## src/rtl/alu_pkg.sv

```systemverilog
// Shared definitions for the ALU result stage: select codes, stage states
// and the per-entry record that travels with each captured result.
package alu_pkg;

  // Result-select codes, identical to the 4-to-1 result mux select.
  localparam int unsigned SEL_W_PKG = 2;
  localparam logic [SEL_W_PKG-1:0] SEL_ARITH = 2'b00;
  localparam logic [SEL_W_PKG-1:0] SEL_LOGIC = 2'b01;
  localparam logic [SEL_W_PKG-1:0] SEL_SHIFT = 2'b10;
  localparam logic [SEL_W_PKG-1:0] SEL_CMP   = 2'b11;

  // Occupancy of the 2-entry skid buffer.
  typedef enum logic [1:0] {
    ST_EMPTY = 2'd0,  // no entries
    ST_ONE   = 2'd1,  // main entry valid
    ST_FULL  = 2'd2   // main and skid entries valid
  } state_e;

  // Everything stored alongside a result. The result itself is kept in a
  // WIDTH-sized register next to this record so the datapath width stays
  // a module parameter.
  typedef struct packed {
    logic [SEL_W_PKG-1:0] sel;
    logic                 zero;
    logic                 neg;
    logic                 carry;
    logic                 ovf;
  } entry_meta_t;

  // Carry/overflow only carry meaning for adder results.
  function automatic logic is_arith(input logic [SEL_W_PKG-1:0] sel);
    return sel == SEL_ARITH;
  endfunction

endpackage

```

## src/rtl/alu_flag_gen.sv

```systemverilog
// Combinational status-flag generation for a freshly selected ALU result.
// zero/neg come from the result bits; carry/ovf are passed through only for
// arithmetic results and forced low for every other select.
module alu_flag_gen
  import alu_pkg::*;
#(
  parameter int WIDTH = 32,
  parameter int SEL_W = 2
) (
  input  logic [WIDTH-1:0] result,
  input  logic [SEL_W-1:0] sel,
  input  logic             carry_raw,
  input  logic             ovf_raw,
  output logic             zero,
  output logic             neg,
  output logic             carry,
  output logic             ovf
);

  logic arith;

  // Derive flags and mask adder-only flags by the select code.
  always_comb begin
    arith = (sel == SEL_W'(SEL_ARITH));
    zero  = (result == '0);
    neg   = result[WIDTH-1];
    carry = arith & carry_raw;
    ovf   = arith & ovf_raw;
  end

endmodule

```

## src/rtl/alu_result_stage.sv

```systemverilog
// Registered output stage behind the ALU result mux. Each accepted result is
// captured together with its select code and status flags into a 2-entry
// skid buffer (main + skid). The out_* ports are driven from the main entry
// only. A saturating counter tracks delivered results for debug.
//
// Handshake: a transfer happens on a rising edge where valid & ready are both
// high. in_ready is a register that is high exactly when the skid entry is
// empty, so it never depends combinationally on out_ready; upstream holds its
// data while in_ready is low. out_* hold stable while out_valid & !out_ready.
module alu_result_stage
  import alu_pkg::*;
#(
  parameter int WIDTH = 32,
  parameter int SEL_W = 2,
  parameter int CNT_W = 16
) (
  input  logic             clk,
  input  logic             rst_n,
  input  logic             in_valid,
  output logic             in_ready,
  input  logic [WIDTH-1:0] in_result,
  input  logic [SEL_W-1:0] in_sel,
  input  logic             in_carry,
  input  logic             in_ovf,
  output logic             out_valid,
  input  logic             out_ready,
  output logic [WIDTH-1:0] out_result,
  output logic [SEL_W-1:0] out_sel,
  output logic             out_zero,
  output logic             out_neg,
  output logic             out_carry,
  output logic             out_ovf,
  output logic [CNT_W-1:0] done_cnt
);

  state_e            state_q;
  logic              in_ready_q;
  logic              out_valid_q;
  logic [WIDTH-1:0]  main_result_q;
  logic [WIDTH-1:0]  skid_result_q;
  entry_meta_t       main_meta_q;
  entry_meta_t       skid_meta_q;
  entry_meta_t       new_meta;
  logic [CNT_W-1:0]  done_cnt_q;

  logic              f_zero;
  logic              f_neg;
  logic              f_carry;
  logic              f_ovf;
  logic              in_fire;
  logic              out_fire;

  // Flags are computed once, at capture time, and stored with the entry.
  alu_flag_gen #(
    .WIDTH (WIDTH),
    .SEL_W (SEL_W)
  ) u_flag_gen (
    .result    (in_result),
    .sel       (in_sel),
    .carry_raw (in_carry),
    .ovf_raw   (in_ovf),
    .zero      (f_zero),
    .neg       (f_neg),
    .carry     (f_carry),
    .ovf       (f_ovf)
  );

  // Assemble the record for an incoming result and decode the two transfers.
  always_comb begin
    new_meta       = '0;
    new_meta.sel   = SEL_W_PKG'(in_sel);
    new_meta.zero  = f_zero;
    new_meta.neg   = f_neg;
    new_meta.carry = f_carry;
    new_meta.ovf   = f_ovf;
    in_fire        = in_valid & in_ready_q;
    out_fire       = out_valid_q & out_ready;
  end

  // Skid-buffer FSM: occupancy state, registered handshakes and entry data.
  always_ff @(posedge clk or negedge rst_n) begin
    if (!rst_n) begin
      state_q       <= ST_EMPTY;
      in_ready_q    <= 1'b1;
      out_valid_q   <= 1'b0;
      main_result_q <= '0;
      main_meta_q   <= '0;
      skid_result_q <= '0;
      skid_meta_q   <= '0;
    end else begin
      case (state_q)
        ST_EMPTY: begin
          if (in_fire) begin
            main_result_q <= in_result;
            main_meta_q   <= new_meta;
            out_valid_q   <= 1'b1;
            state_q       <= ST_ONE;
          end
        end
        ST_ONE: begin
          case ({in_fire, out_fire})
            2'b10: begin
              // Downstream stalled: park the new result in the skid entry.
              skid_result_q <= in_result;
              skid_meta_q   <= new_meta;
              in_ready_q    <= 1'b0;
              state_q       <= ST_FULL;
            end
            2'b01: begin
              out_valid_q <= 1'b0;
              state_q     <= ST_EMPTY;
            end
            2'b11: begin
              // Main drains and refills in the same edge: full throughput.
              main_result_q <= in_result;
              main_meta_q   <= new_meta;
            end
            default: ;
          endcase
        end
        ST_FULL: begin
          if (out_fire) begin
            main_result_q <= skid_result_q;
            main_meta_q   <= skid_meta_q;
            in_ready_q    <= 1'b1;
            state_q       <= ST_ONE;
          end
        end
        default: begin
          // Unreachable encoding: recover to an empty buffer.
          in_ready_q  <= 1'b1;
          out_valid_q <= 1'b0;
          state_q     <= ST_EMPTY;
        end
      endcase
    end
  end

  // Saturating count of completed output transfers.
  always_ff @(posedge clk or negedge rst_n) begin
    if (!rst_n) begin
      done_cnt_q <= '0;
    end else if (out_fire && (done_cnt_q != {CNT_W{1'b1}})) begin
      done_cnt_q <= done_cnt_q + 1'b1;
    end
  end

  // Outputs come straight from registers; main entry only.
  always_comb begin
    in_ready   = in_ready_q;
    out_valid  = out_valid_q;
    out_result = main_result_q;
    out_sel    = SEL_W'(main_meta_q.sel);
    out_zero   = main_meta_q.zero;
    out_neg    = main_meta_q.neg;
    out_carry  = main_meta_q.carry;
    out_ovf    = main_meta_q.ovf;
    done_cnt   = done_cnt_q;
  end

endmodule
```

## config.mk

```make
export PLATFORM = asap7
export DESIGN_NAME = alu_result_stage
export DESIGN_NICKNAME = d
export VERILOG_FILES = /design/src/rtl/alu_pkg.sv /design/src/rtl/alu_flag_gen.sv /design/src/rtl/alu_result_stage.sv
export SDC_FILE = /design/constraint.sdc
export NUM_CORES = 1
export LEC_CHECK = 0
export BUFFER_PORTS_ARGS = -buffer_cell BUFx2_ASAP7_75t_R
export CAP_MARGIN = 20
export CORE_MARGIN = 2
export CORE_UTILIZATION = 30
export CORNER = TC
export DETAILED_ROUTE_END_ITERATION = 12
export PLACE_DENSITY = 0.58
export SLEW_MARGIN = 30
export SYNTH_ARGS = -nofsm -noshare
export SYNTH_HDL_FRONTEND = slang
export SYNTH_HIERARCHICAL = 1
export SYNTH_MINIMUM_KEEP_SIZE = 0
export SYNTH_SLANG_ARGS = --single-unit
```

## constraint.sdc

```tcl
# times in ps, capacitances in fF
create_clock -name clk -period 710 [get_ports clk]
set_clock_uncertainty 20 [all_clocks]
set_input_delay 71 -clock clk [delete_from_list [all_inputs] [get_ports clk]]
set_output_delay 71 -clock clk [all_outputs]
set_load 0.5 [all_outputs]
```

## asap7_excerpts/config.mk

```make
# Some lines of asap7/config.mk
# A value set with ?= is a default, which the design's own settings replace.
export DONT_USE_CELLS          = *x1p*_ASAP7* *xp*_ASAP7*
export DONT_USE_CELLS          += SDF* ICG*
export IO_PLACER_H             ?= M4
export IO_PLACER_V             ?= M5
export MIN_ROUTING_LAYER       ?= M2
export MIN_CLK_ROUTING_LAYER   ?= M4
export MAX_ROUTING_LAYER       ?= M7
```

## asap7_excerpts/tech.lef

```lef
# Some lines of asap7/lef/asap7_tech_1x_201209.lef
LAYER M2
  TYPE ROUTING ;
  DIRECTION HORIZONTAL ;
  WIDTH 0.018 ;
  PITCH 0.045 0.036 ;
END M2
LAYER M3
  TYPE ROUTING ;
  DIRECTION VERTICAL ;
  PITCH 0.036 ;
  WIDTH 0.018 ;
END M3
LAYER M4
  TYPE ROUTING ;
  DIRECTION HORIZONTAL ;
  PITCH 0.048 ;
  WIDTH 0.024 ;
END M4
LAYER M5
  TYPE ROUTING ;
  DIRECTION VERTICAL ;
  PITCH 0.048 ;
  WIDTH 0.024 ;
END M5
LAYER M6
  TYPE ROUTING ;
  DIRECTION HORIZONTAL ;
  PITCH 0.064 ;
  WIDTH 0.032 ;
END M6
LAYER M7
  TYPE ROUTING ;
  DIRECTION VERTICAL ;
  PITCH 0.064 ;
  WIDTH 0.032 ;
  TYPE ROUTING ;
  DIRECTION VERTICAL ;
END M7
# Some lines of asap7/lef/asap7sc7p5t_28_R_1x_220121a.lef
SITE asap7sc7p5t
  CLASS CORE ;
  SIZE 0.054 BY 0.270 ;
END asap7sc7p5t
```

## asap7_excerpts/setRC.tcl

```tcl
# Some lines of asap7/setRC.tcl
# Resistance in kohm and capacitance in fF, per um of wire. Final timing uses extracted values instead.
set_layer_rc -layer M2 -resistance 4.62311E-02 -capacitance 1.84542E-01
set_layer_rc -layer M3 -resistance 3.63251E-02 -capacitance 1.53955E-01
set_layer_rc -layer M4 -resistance 2.03083E-02 -capacitance 1.89434E-01
set_layer_rc -layer M5 -resistance 1.93005E-02 -capacitance 1.71593E-01
set_layer_rc -layer M6 -resistance 1.18619E-02 -capacitance 1.76146E-01
set_layer_rc -layer M7 -resistance 1.25311E-02 -capacitance 1.47030E-01
set_wire_rc -signal -resistance 3.23151E-02 -capacitance 1.73323E-01
set_wire_rc -clock -resistance 5.13971E-02 -capacitance 1.44549E-01
```

## asap7_excerpts/cells.lib

```liberty
/* Parts of the Liberty data used for synthesis and timing (excerpt, values as in the source). It
   holds, for a selection of cell families, the type with the most total area after synthesis of the
   first run. It also covers part of the worst setup path after layout of the first run. Some of
   that path's arcs have their delay table, in full. Where several tables fit an arc's edges, the
   slowest sets its delay; tables that set no delay on this path are left out. Further tables are
   examples, with their first few index points only. All files have the units and conditions of the
   first. Everything else is left out. */
/* asap7/lib/NLDM/asap7sc7p5t_AO_RVT_TT_nldm_211120.lib.gz */
library (asap7sc7p5t_AO_RVT_TT_nldm_211120) {
  delay_model : table_lookup;
  capacitive_load_unit (1,ff);
  leakage_power_unit : "1pW";
  time_unit : "1ps";
  voltage_unit : "1V";
  input_threshold_pct_fall : 50;
  input_threshold_pct_rise : 50;
  nom_temperature : 25;
  nom_voltage : 0.7;
  output_threshold_pct_fall : 50;
  output_threshold_pct_rise : 50;
  slew_lower_threshold_pct_fall : 10;
  slew_lower_threshold_pct_rise : 10;
  slew_upper_threshold_pct_fall : 90;
  slew_upper_threshold_pct_rise : 90;
  operating_conditions (PVT_0P7V_25C) {
    process : 1;
    temperature : 25;
    voltage : 0.7;
  }
  power_lut_template (power_template_7x7_x1) {
    variable_1 : input_transition_time;
    variable_2 : total_output_net_capacitance;
  }
  cell (AO21x1_ASAP7_75t_R) {
    area : 0.08748;
    leakage_power () {
      value : 121.333;
    }
    pin (Y) {
      direction : output;
      function : "(A1 * A2) + (B)";
      max_capacitance : 46.08;
      internal_power () {
        related_pin : "B";
        when : "(!A1 * !A2)";
        rise_power (power_template_7x7_x1) {
          index_1 ("5, 10, 20");
          index_2 ("0.72, 1.44, 2.88");
          values ( \
            "0.101072, 0.105126, 0.108445", \
            "0.096912, 0.100737, 0.104178", \
            "0.092836, 0.0960597, 0.100402" \
          );
        }
      }
    }
    pin (A1) {
      direction : input;
      capacitance : 0.556025;
    }
    pin (A2) {
      direction : input;
      capacitance : 0.57002;
    }
    pin (B) {
      direction : input;
      capacitance : 0.570737;
    }
  }
}
/* asap7/lib/NLDM/asap7sc7p5t_INVBUF_RVT_TT_nldm_220122.lib.gz */
library (asap7sc7p5t_INVBUF_RVT_TT_nldm_211120) {
  lu_table_template (delay_template_7x7_x1) {
    variable_1 : input_net_transition;
    variable_2 : total_output_net_capacitance;
  }
  cell (INVx2_ASAP7_75t_R) {
    area : 0.05832;
    pin (Y) {
      direction : output;
      function : "!A";
      max_capacitance : 92.16;
      timing () {
        related_pin : "A";
        timing_sense : negative_unate;
        timing_type : combinational;
        cell_fall (delay_template_7x7_x1) {
          index_1 ("5, 10, 20, 40, 80, 160, 320");
          index_2 ("1.44, 2.88, 5.76, 11.52, 23.04, 46.08, 92.16");
          values ( \
            "5.72438, 8.12161, 12.8499, 22.1735, 40.862, 78.2716, 153.012", \
            "7.30973, 9.83937, 14.5092, 23.8839, 42.5137, 79.938, 154.639", \
            "9.59509, 12.9774, 18.1067, 27.4291, 46.1422, 83.5147, 158.124", \
            "12.5998, 17.2747, 24.2315, 34.7631, 53.3924, 90.5851, 165.239", \
            "16.4394, 22.9061, 32.6405, 46.77, 67.9027, 104.956, 179.416", \
            "21.1929, 30.1373, 43.4081, 62.7872, 91.71, 134.283, 208.809", \
            "26.7563, 38.9331, 57.5861, 84.5454, 124.127, 182.486, 267.653" \
          );
        }
      }
    }
    pin (A) {
      direction : input;
      capacitance : 1.19281;
    }
  }
}
/* asap7/lib/NLDM/asap7sc7p5t_OA_RVT_TT_nldm_211120.lib.gz */
library (asap7sc7p5t_OA_RVT_TT_nldm_211120) {
  lu_table_template (delay_template_7x7_x1) {
    variable_1 : input_net_transition;
    variable_2 : total_output_net_capacitance;
  }
  cell (OA211x2_ASAP7_75t_R) {
    area : 0.11664;
    leakage_power () {
      value : 158.446;
    }
    pin (Y) {
      direction : output;
      function : "(A1 * B * C) + (A2 * B * C)";
      max_capacitance : 92.16;
      timing () {
        related_pin : "C";
        timing_sense : positive_unate;
        timing_type : combinational;
        when : "(A1 * !A2 * B)";
        cell_fall (delay_template_7x7_x1) {
          index_1 ("5, 10, 20, 40, 80, 160, 320");
          index_2 ("1.44, 2.88, 5.76, 11.52, 23.04, 46.08, 92.16");
          values ( \
            "36.5146, 40.7491, 47.4053, 58.4116, 78.1143, 115.992, 191.111", \
            "38.1572, 42.3889, 49.0445, 60.0563, 79.7603, 117.639, 192.757", \
            "41.6799, 45.9001, 52.5619, 63.5739, 83.2778, 121.158, 196.278", \
            "49.3739, 53.6024, 60.2321, 71.2397, 90.9592, 128.84, 203.964", \
            "63.6717, 67.9798, 74.6083, 85.6907, 105.414, 143.32, 218.403", \
            "85.6834, 90.5018, 97.8041, 109.314, 129.33, 167.218, 242.308", \
            "117.304, 122.828, 131.008, 143.488, 164.087, 202.19, 277.203" \
          );
        }
      }
    }
    pin (A1) {
      direction : input;
      capacitance : 0.488092;
    }
    pin (A2) {
      direction : input;
      capacitance : 0.516908;
    }
    pin (B) {
      direction : input;
      capacitance : 0.393812;
    }
    pin (C) {
      direction : input;
      capacitance : 0.404454;
    }
  }
}
/* asap7/lib/NLDM/asap7sc7p5t_SEQ_RVT_TT_nldm_220123.lib */
library (asap7sc7p5t_SEQ_RVT_TT_nldm_220123) {
  lu_table_template (delay_template_7x7) {
    variable_1 : input_net_transition;
    variable_2 : total_output_net_capacitance;
  }
  power_lut_template (passive_power_template_7x1) {
    variable_1 : input_transition_time;
  }
  cell (DFFASRHQNx1_ASAP7_75t_R) {
    area : 0.37908;
    leakage_power () {
      value : 288.555;
    }
    pin (QN) {
      direction : output;
      function : "IQN";
      max_capacitance : 46.08;
      timing () {
        related_pin : "CLK";
        timing_sense : non_unate;
        timing_type : rising_edge;
        cell_rise (delay_template_7x7) {
          index_1 ("5, 10, 20, 40, 80, 160, 320");
          index_2 ("0.72, 1.44, 2.88, 5.76, 11.52, 23.04, 46.08");
          values ( \
            "51.286, 56.4726, 65.0016, 79.1087, 103.387, 149.391, 240.437", \
            "53.0107, 58.1956, 66.7304, 80.8384, 105.117, 151.12, 242.151", \
            "56.3661, 61.5683, 70.0939, 84.197, 108.496, 154.343, 245.679", \
            "61.9452, 67.1315, 75.668, 89.7751, 114.05, 160.054, 251.087", \
            "69.8395, 75.034, 83.5705, 97.6775, 121.97, 167.944, 259.157", \
            "80.5917, 85.7686, 94.3048, 108.414, 132.658, 178.637, 269.669", \
            "94.6007, 99.7828, 108.309, 122.414, 146.703, 192.672, 283.54" \
          );
        }
      }
    }
    pin (CLK) {
      direction : input;
      capacitance : 0.462899;
      internal_power () {
        when : "(!D * !RESETN * !SETN * !QN)";
        rise_power (passive_power_template_7x1) {
          index_1 ("5, 10, 20");
          values ( \
            "0.267014, 0.264108, 0.259228" \
          );
        }
      }
    }
    pin (D) {
      direction : input;
      capacitance : 0.561679;
    }
    pin (RESETN) {
      direction : input;
      capacitance : 0.73979;
    }
    pin (SETN) {
      direction : input;
      capacitance : 1.07945;
    }
    ff (IQN,IQNN) {
      clear : "!SETN";
      clocked_on : "CLK";
      next_state : "!D";
      preset : "!RESETN";
    }
  }
}
/* asap7/lib/NLDM/asap7sc7p5t_SIMPLE_RVT_TT_nldm_211120.lib.gz */
library (asap7sc7p5t_SIMPLE_RVT_TT_nldm_211120) {
  cell (AND3x1_ASAP7_75t_R) {
    area : 0.08748;
    leakage_power () {
      value : 100.76;
    }
    pin (Y) {
      direction : output;
      function : "(A * B * C)";
      max_capacitance : 46.08;
    }
    pin (A) {
      direction : input;
      capacitance : 0.589755;
    }
    pin (B) {
      direction : input;
      capacitance : 0.553015;
    }
    pin (C) {
      direction : input;
      capacitance : 0.55229;
    }
  }
}
```

Yosys cells after proc, flatten, opt, wreduce, memory -nomap -nowiden:

Index checks and enable logic that the tools add are counted.

* add/sub/neg operators: 1
* eq/ne operators: 12
* multiplexer cells: 18
* bitwise gates (word level): 6
* reductions and logical operators: 10

Operators by type and width (count)
* 32-bit two-way mux: 3
* 32-bit case mux with 3 select lines: 1
* 32-bit logical NOT: 1
* 6-bit two-way mux: 3
* 6-bit case mux with 3 select lines: 1
* 16-bit by 1-bit adder with 16-bit output, second input constant: 1
* 16-bit inequality test, second input constant: 1
* 3-bit AND reduction: 3
* 2-bit equality test, second input constant: 3
* 2-bit inequality test, second input constant: 3
* 1-bit case mux with 3 select lines: 2
* 2-bit case mux with 3 select lines: 1
* 1-bit bitwise AND: 4
* 2-bit by 1-bit equality test with 1-bit output, second input constant: 2
* 2-bit logical NOT: 2
* 1-bit two-way mux: 4
* 2-bit two-way mux: 2
* 2-bit by 1-bit inequality test with 1-bit output, second input constant: 2
* 2-bit case mux with 2 select lines: 1
* 4-bit AND reduction: 1
* 3-bit by 2-bit inequality test with 1-bit output, second input constant: 1
* 3-bit nonzero test: 1
* 1-bit NOT: 2
* 2-bit AND reduction: 1
* 1-bit logical AND: 1

* register bits after elaboration: 96
* input port bits: 40
* output and inout port bits: 56
* logic and storage cells: 63

Longest topological paths before layout:

Gate-level depths: netlist of the first run.

* depth in word-level cells: 4
* gate-level depth with buffers: 6
* gate-level depth less buffers: 5

Hierarchy:

The synthesis of the first run kept the hierarchy.

Modules (own cells, without submodules)
* alu_result_stage: times used 1, cells an instance 534, area an instance 73.148 µm²
* alu_flag_gen: times used 1, cells an instance 17, area an instance 1.604 µm²

Worst setup path after synthesis of the first run:

Ideal clock, no wire load.

* kind: register to register
* from: reg done_cnt_q[8] (netlist: done_cnt[8])
* to: reg done_cnt_q[1] (netlist: done_cnt[1])
* library setup time: 28.3 ps
* arrival: 235.6 ps
* path slack: 426.1 ps
* stages on the path, launching flop included: 6
* period minus slack after synthesis: 283.9 ps
* path through: DFFASRHQNx1 -> OR4x1 -> OR3x1 -> BUFx6f -> OA211x2 -> XNOR2x1

* cells in the longest elaborated chain, start to end: 2

RTL lines
* from (decl): RTL line alu_result_stage.sv:44 `logic [CNT_W-1:0] done_cnt_q;`
* from (signal assigned): RTL line alu_result_stage.sv:144 `done_cnt_q <= done_cnt_q + 1'b1;`
* 16-bit inequality test: RTL line alu_result_stage.sv:143 `end else if (out_fire && (done_cnt_q != {CNT_W{1'b1}})) begin`
* 1-bit logical AND: RTL line alu_result_stage.sv:143

No other way between the ends.
A chain may end at the register's enable or synchronous reset.

Final worst setup path of the first run:

* from: reg state_q[0]
* to: reg skid_result_q[29]

* cells in the longest elaborated chain, start to end: 2

RTL lines
* from (decl): RTL line alu_result_stage.sv:36 `state_e state_q;`
* from (signal assigned): RTL line alu_result_stage.sv:83 `state_q <= ST_EMPTY;`
* from (signal assigned): RTL line alu_result_stage.sv:97 `state_q <= ST_ONE;`
* from (signal assigned): RTL line alu_result_stage.sv:107 `state_q <= ST_FULL;`
* 2-bit by 1-bit equality test with 1-bit output: RTL line alu_result_stage.sv:91 `case (state_q)`
* 2-bit AND reduction (no source line)
* to (signal assigned): RTL line alu_result_stage.sv:104 `skid_result_q <= in_result;`
* to (decl): RTL line alu_result_stage.sv:40 `logic [WIDTH-1:0] skid_result_q;`

No other way between the ends.

Use of the excerpt's cells after synthesis of the first run:

Instances and area
* DFFASRHQNx1: count 96, total area 36.392 µm²
* AO21x1: count 105, total area 9.185 µm²
* AND3x1: count 79, total area 6.911 µm²
* OA211x2: count 41, total area 4.782 µm²
* INVx2: count 3, total area 0.175 µm²
* types not in the excerpt (26): count 227, total area 17.306 µm²
* all cells: count 551, total area 74.752 µm²

Worst setup path after layout of the first run, arc by arc:

Loads are pin plus wire capacitance. Wire resistance can move a delay away from a plain table lookup.

* kind: register to register
* clock arrival at the launching flip-flop: 65.5 ps

Arc by arc
* DFFASRHQNx1: arc CLK to QN, edges rise to rise, wire delay to the input 0.0 ps, input slew 26.8 ps, fanout 1, load capacitance 0.64 fF, cell delay 57.7 ps
* BUFx3: arc A to Y, edges rise to rise, wire delay to the input 0.0 ps, input slew 17.8 ps, fanout 43, load capacitance 33.26 fF, cell delay 59.8 ps
* INVx2: arc A to Y, edges rise to fall, wire delay to the input 2.6 ps, input slew 109.8 ps, fanout 3, load capacitance 1.80 fF, cell delay 20.0 ps
* OA211x2: arc C to Y, edges fall to fall, wire delay to the input 0.1 ps, input slew 25.2 ps, fanout 40, load capacitance 30.98 fF, cell delay 92.7 ps
* NAND2x1: arc B to Y, edges fall to rise, wire delay to the input 6.9 ps, input slew 126.9 ps, fanout 16, load capacitance 12.05 fF, cell delay 97.3 ps
* BUFx3: arc A to Y, edges rise to rise, wire delay to the input 0.3 ps, input slew 130.7 ps, fanout 24, load capacitance 19.68 fF, cell delay 61.8 ps
* AO21x1: arc A2 to Y, edges rise to rise, wire delay to the input 6.0 ps, input slew 70.2 ps, fanout 1, load capacitance 0.77 fF, cell delay 29.6 ps

* arrival: 500.4 ps
* data required time: 738.6 ps
* path slack: 238.2 ps

==> out/results.txt, run 1 <==
Final Hold Fails -> 0
Switching Power -> 0.000222 W
fillers -> 1309
Yosys warnings -> 33
Seq pwr share -> 42.8%
DRT M2 WL -> 756 um
Synth area leader -> DFFASRHQNx1
switching part of the total -> 34.2%
M3 WL -> 815 um
TNS Setup -> 0 ps
routed via count -> 5696
Synth top area share -> 48.7%
DRC Markers -> 0
Setup CP Type -> register to register
crit-path max FO -> 43
Worst Tran Pin Value -> 164 ps
Ports -> 96
Clock power frac -> 13.6%
core area -> 242 um2
Max Clk Rate -> 2.12 GHz
P_int -> 0.000428 W
Arr. time, crit path -> 500 ps
Initial Util -> 30.9%
total track usage -> 5.76%
Worst slew margin -> 48.9%
Post-layout nets -> 765
Crit. End Element -> register
final core occ -> 36.9%
r2r setup slk -> 238 ps
Commonest cells post-synth -> AO21x1 (105), DFFASRHQNx1 (96), INVx1 (95)
PwrDens -> 7280 nW/um2
VDD IR max -> 2.06 mV
drt first-iter violations -> 104
largest net degree at the start of global routing -> 59
total CTS buffers -> 9
Hold Crit Class -> primary input to register
Syn Area/Cell -> 0.136 um2
logic gate share of total power -> 43.7%
register area -> 36.4 um2
CTS Buffer Depth -> 2
Crit-path slowest cell -> NAND2x1
IO Port Bufs -> 95
die width -> 19.8 um
WHS Endpoint -> skid_result_q[22]
CTS tree -> done
wire per inst -> 2.24 um
CTS H-tree lvls -> 3
Worst setup SP type -> register
# setup viols final -> 0
diode count -> 0
share of layout cells above drive strength 1 -> 27.7%
most frequent CP cell -> BUFx3
CP Cell Sequence -> BUFx3, INVx2, OA211x2, NAND2x1, BUFx3, AO21x1
Worst R2R Start -> state_q[0]
Post-Syn Area -> 74.8 um2
post-CTS resize count -> 0
RSZ-0062 raised after global routing -> no
Seq/Total Area, Yosys -> 48.7%
Critical Path Max Stage Delay -> 97 ps
critical path required time -> 739 ps
die height -> 19.8 um
Reg2Reg Capture Point -> skid_result_q[29]
Leak Pwr -> 60.3 nW
number of synthesized register bits -> 96
Clk Latency, worst-skew pair -> 67 ps
Syn Inst Count -> 551
# clock sinks -> 96
async set or reset register ratio after synthesis -> 100%
row count -> 57
Post-CTS Setup Inserts -> 0
Worst Hold Depth -> 3
final WL -> 1890 um
global route total overflow -> 0
Reg clk slew, reported paths -> 30 ps
first-pass GRT wire length -> 2840 um
ANT nets after route -> 0
layout overhead on the synthesized area -> 19.5%
area of the multi-input gates -> 30.6 um2
worst min-delay path startpoint -> in_result[22]
post-DP HPWL -> 1330 um
post-route clock period utilization -> 66.4%
Vias/cell -> 6.75
vias in the first global route -> 4905
max-cap check violation count -> 0
fin. max-slew vios -> 0
most common cell in the netlist -> AO21x1
DIE AREA -> 391 um2
largest cells by area after synthesis -> DFFASRHQNx1 (49%), AO21x1 (12%), AND3x1 (9.2%)
prevailing post-synth register cell -> DFFASRHQNx1
Tmin final -> 472 ps
reg2reg path depth -> 6
drt pass-1 iters -> 4
Post-CTS Hold Fix Bufs -> 0
routed wl M4 -> 208 um
routability cong. -> 0.539
CTS root buffer -> BUFx4
Distinct cells, synth -> 31
run status -> completed
[flip-flops by register name, indices dropped and copies added (netlist names)]
signal	cells
done_cnt	16
out_result	32
out_zero	1
out_neg	1
out_carry	1
state_q	2
in_ready	1
out_sel	2
out_ovf	1
skid_result_q	32
out_valid	1
skid_meta_q	6
[per-stage QoR]
step / instance area [um2] / setup slack, ps / hold WS [ps] / power, W / std cells
after floorplan: 78.9 / 426 / 24.3 / 0.000495 / 646
after global placement: 86.4 / 218 / 39.9 / 0.000567 / 820
after detailed placement: 86.9 / 248 / 40.1 / 0.000569 / 823
after CTS: 88.5 / 244 / 7.13 / 0.000655 / 839
after global routing: 89.3 / 220 / 10.6 / 0.000680 / 844
final: 89.3 / 238 / 14.6 / 0.000650 / 844
[worst max path at each step]
stage,start,endpoint,slack [ps],cells after the start
2_1_floorplan,done_cnt[8],done_cnt[1],426,5
3_3_place_gp,state_q[0],out_result[18],218,6
3_5_place_dp,state_q[0],skid_result_q[24],248,6
4_1_cts,state_q[0],skid_result_q[24],244,6
5_1_grt,state_q[0],skid_result_q[24],220,6
6_report,state_q[0],skid_result_q[29],238,6
[worst max-delay path: cells and delay by family (launching register included)]
family	cells	cell delay (ps)
AND/OR/NAND/NOR	1	97
flip-flops	1	58
AO/OA/AOI/OAI	2	122
buffers and inverters	3	142
[cell usage in the layout (no fill, tap or decap)]
master / count
AND2x2: 5
AND3x1: 79
AND4x1: 4
AND5x1: 3
AO21x1: 105
AO21x2: 10
AO22x1: 1
AO32x1: 1
AOI21x1: 3
BUFx16f: 2
BUFx2: 99
BUFx3: 8
BUFx4: 9
BUFx6f: 3
BUFx8: 1
DFFASRHQNx1: 96
INVx1: 95
INVx2: 3
INVx3: 3
INVx4: 1
INVx6: 1
NAND2x1: 3
NAND3x1: 1
NOR2x1: 9
NOR3x1: 2
OA211x2: 41
OA21x2: 9
OA22x2: 1
OAI21x1: 5
OR2x2: 2
OR3x1: 5
OR4x1: 13
OR5x1: 2
TIEHIx1: 96
XNOR2x1: 5
XNOR2x2: 4
[final cells by class]
cell class	count	share of cell area (%)
well taps	114	3.72
clock inverters	4	0.392
flip-flops and latches	96	40.7
multi-input cells	313	34.2
tie cells	96	4.70
inverters	99	4.93
clock buffers	12	1.39
repair buffers	110	9.91
[logic make-up (layout without fill, tap and decap cells)]
group	Yosys count	after routing	share of synthesized area (%)
simple gates	128	128	15.8
flops	96	96	48.7
other cells	1	96	0.0585
compound gates	176	176	23.1
buf+inv	141	225	10.4
xor+xnor	9	9	2.03
[power groups by stage]
stage / Combinational, W / Sequential, W / Clock [W]
after detailed placement: 0.000285 / 0.000284 / 0
after floorplan: 0.000214 / 0.000281 / 0
final: 0.000284 / 0.000278 / 0.0000882
after global routing: 0.000303 / 0.000282 / 0.0000944
after global placement: 0.000284 / 0.000283 / 0
after CTS: 0.000286 / 0.000279 / 0.0000900
[routing by layer]
metal	global-route usage, %	part of all wire [%]
M2	13.6	40
M3	10.3	43
M4	2.24	11
M5	2.32	5.8
M6	0	0
M7	0	0
No activity file was read; power rests on OpenSTA's default activity.
==> inputs of run 2 (changes only) <==
clock period = 470 ps   (was 710 ps; I/O delays follow)
==> out/results.txt, run 2 (synthesis gave the netlist of run 1 again) <==
Crit. End Element -> register
Non-Filler Instances -> 880 (+4.3%)
critical path required time -> 511 ps (-227 ps)
routed wl M4 -> 182 um (-13%)
drt pass-1 iters -> 4 (unchanged)
Vias/cell -> 6.65 (-1.4%)
largest net degree at the start of global routing -> 53 (-10%)
VDD IR max -> 2.41 mV (+17%)
fin. max-slew vios -> 0 (unchanged)
die height -> 19.8 um (unchanged)
share of layout cells above drive strength 1 -> 31.1% (+3.4 points)
fillers -> 1307 (-0.15%)
core area -> 242 um2 (unchanged)
wire per inst -> 2.19 um (-2.3%)
TNS Setup -> 0 ps (unchanged)
post-route clock period utilization -> 74.5% (+8.1 points)
first-pass GRT wire length -> 2960 um (+4.3%)
final WL -> 1930 um (+1.9%)
die width -> 19.8 um (unchanged)
area of the multi-input gates -> 30.6 um2 (unchanged)
Leak Pwr -> 62.2 nW (+3.1%)
Reg clk slew, reported paths -> 29 ps (about the same)
Worst setup SP type -> register
post-CTS resize count -> 0 (unchanged)
Post-layout nets -> 801 (+4.7%)
WHS -> 6.91 ps (-7.64 ps)
CP Launch Point -> state_q[0]
Final Hold Fails -> 0 (unchanged)
post-route cell area -> 91.7 um2 (+2.6%)
Worst Tran Pin Value -> 174 ps (+10.7 ps)
drt first-iter violations -> 138 (+33%)
Ports -> 96 (unchanged)
Initial Util -> 30.9% (unchanged)
ANT nets after route -> 0 (unchanged)
diode count -> 0 (unchanged)
# clock sinks -> 96 (unchanged)
M3 WL -> 888 um (+9.0%)
Setup CP Type -> register to register
Worst R2R Start -> state_q[0]
routability cong. -> 0.540 (+0.11%)
total CTS buffers -> 9 (unchanged)
global route total overflow -> 0 (unchanged)
DRC Markers -> 0 (unchanged)
run status -> completed
r2r setup slk -> 120 ps (-118 ps)
Max Clk Rate -> 2.85 GHz (+35%)
register area -> 36.4 um2 (unchanged)
Setup crit end -> out_neg
max-cap check violation count -> 0 (unchanged)
IO Port Bufs -> 95 (unchanged)
Worst Hold Depth -> 3 (unchanged)
Post-CTS Setup Inserts -> 0 (unchanged)
Crit-path slowest cell -> DFFASRHQNx1
CP Cell Sequence -> INVx2, OR4x1, BUFx3, OA211x2, AO21x2
crit-path max FO -> 39 (-9.3%)
CTS H-tree lvls -> 3 (unchanged)
CTS tree -> done
Critical Path Max Stage Delay -> 117 ps (+19 ps)
# setup viols final -> 0 (unchanged)
total track usage -> 5.92% (+0.17 points)
RSZ-0062 raised after global routing -> no
CTS root buffer -> BUFx4
PwrDens -> 11000 nW/um2 (+51%)
vias in the first global route -> 5232 (+6.7%)
CTS Buffer Depth -> 2 (unchanged)
routed via count -> 5853 (+2.8%)
DRT M2 WL -> 776 um (+2.6%)
layout overhead on the synthesized area -> 22.6%
row count -> 57 (unchanged)
most common cell after layout, fill and taps aside -> BUFx2
reg2reg path depth -> 5 (-1)
Arr. time, crit path -> 392 ps (-109 ps)
Reg2Reg Capture Point -> out_neg
DIE AREA -> 391 um2 (unchanged)
Worst slew margin -> 45.6% (-3.3 points)
Clk Latency, worst-skew pair -> 66 ps (about the same)
area of placed instances -> 87.0 um2 (+0.13%)
dpl cells -> 825 (+0.24%)
Tmin final -> 350 ps (-122 ps)
most frequent cells in the layout -> BUFx2 (134), AO21x1 (105), DFFASRHQNx1 (96), TIEHIx1 (96), INVx1 (95)
Hold Crit Class -> primary input to register
post-DP HPWL -> 1340 um (+0.91%)
==> run 2: how the worst min path moves through the flow <==
stage	start	to	slack, ps
after global routing	in_valid	out_valid	4
final	in_valid	out_valid	7
after detailed placement	done_cnt[15]	done_cnt[15]	40
after global placement	done_cnt[15]	done_cnt[15]	39
after CTS	in_valid	out_valid	4
after floorplan	rst_n	in_ready	0.3
==> run 2: worst max-delay path, delay by kind of cell, from the launching register on <==
family                 cells  cell delay (ps)
buffers and inverters      2               66
AOI/OAI and AO/OA          2               84
and+or+nand+nor            1               47
DFF                        1              117
==> run 2: where the power goes <==
part	leakage (nW)	internal, W	switching (W)
clock network	2.30	0.0000646	0.0000841
logic	43.7	0.000224	0.000208
registers	16.2	0.000376	0.0000483
total	62.2	0.000664	0.000340
==> run 2: through the flow <==
stage / worst slack, ps / utilization [%] / total power [W]
floorplan: 186 / - / 0.000748
global placement: 135 / 36.0 / 0.000859
detailed placement: 133 / 36.0 / 0.000862
CTS: 128 / 37.9 / 0.00101
global route: 112 / 37.9 / 0.00105
finish: 120 / 37.9 / 0.00100
==> run 2: layer usage <==
layer  up-vias  global-route usage, %  share of wire [%]
M4          61                   1.78                9.4
M1        2187                      -                  -
M2        3287                   13.9                 40
M3         318                   11.4                 46
M7           -                      0                  0
M6           0                      0                  0
M5           0                   1.81                4.0
==> run 2: cell type report <==
class | count | share of cell area [%]
Sequential cell | 96 | 39.7
Timing Repair Buffer | 146 | 11.9
Multi-Input combinational cell | 313 | 33.3
Clock inverter | 3 | 0.286
Tie cell | 96 | 4.58
Inverter | 99 | 4.80
Tap cell | 114 | 3.63
Clock buffer | 13 | 1.72
==> run 2: repair_timing <==
item	in CTS	in global routing
setup endpoints to repair	0	0
hold endpoints to repair	99	0
hold buffers	39	0
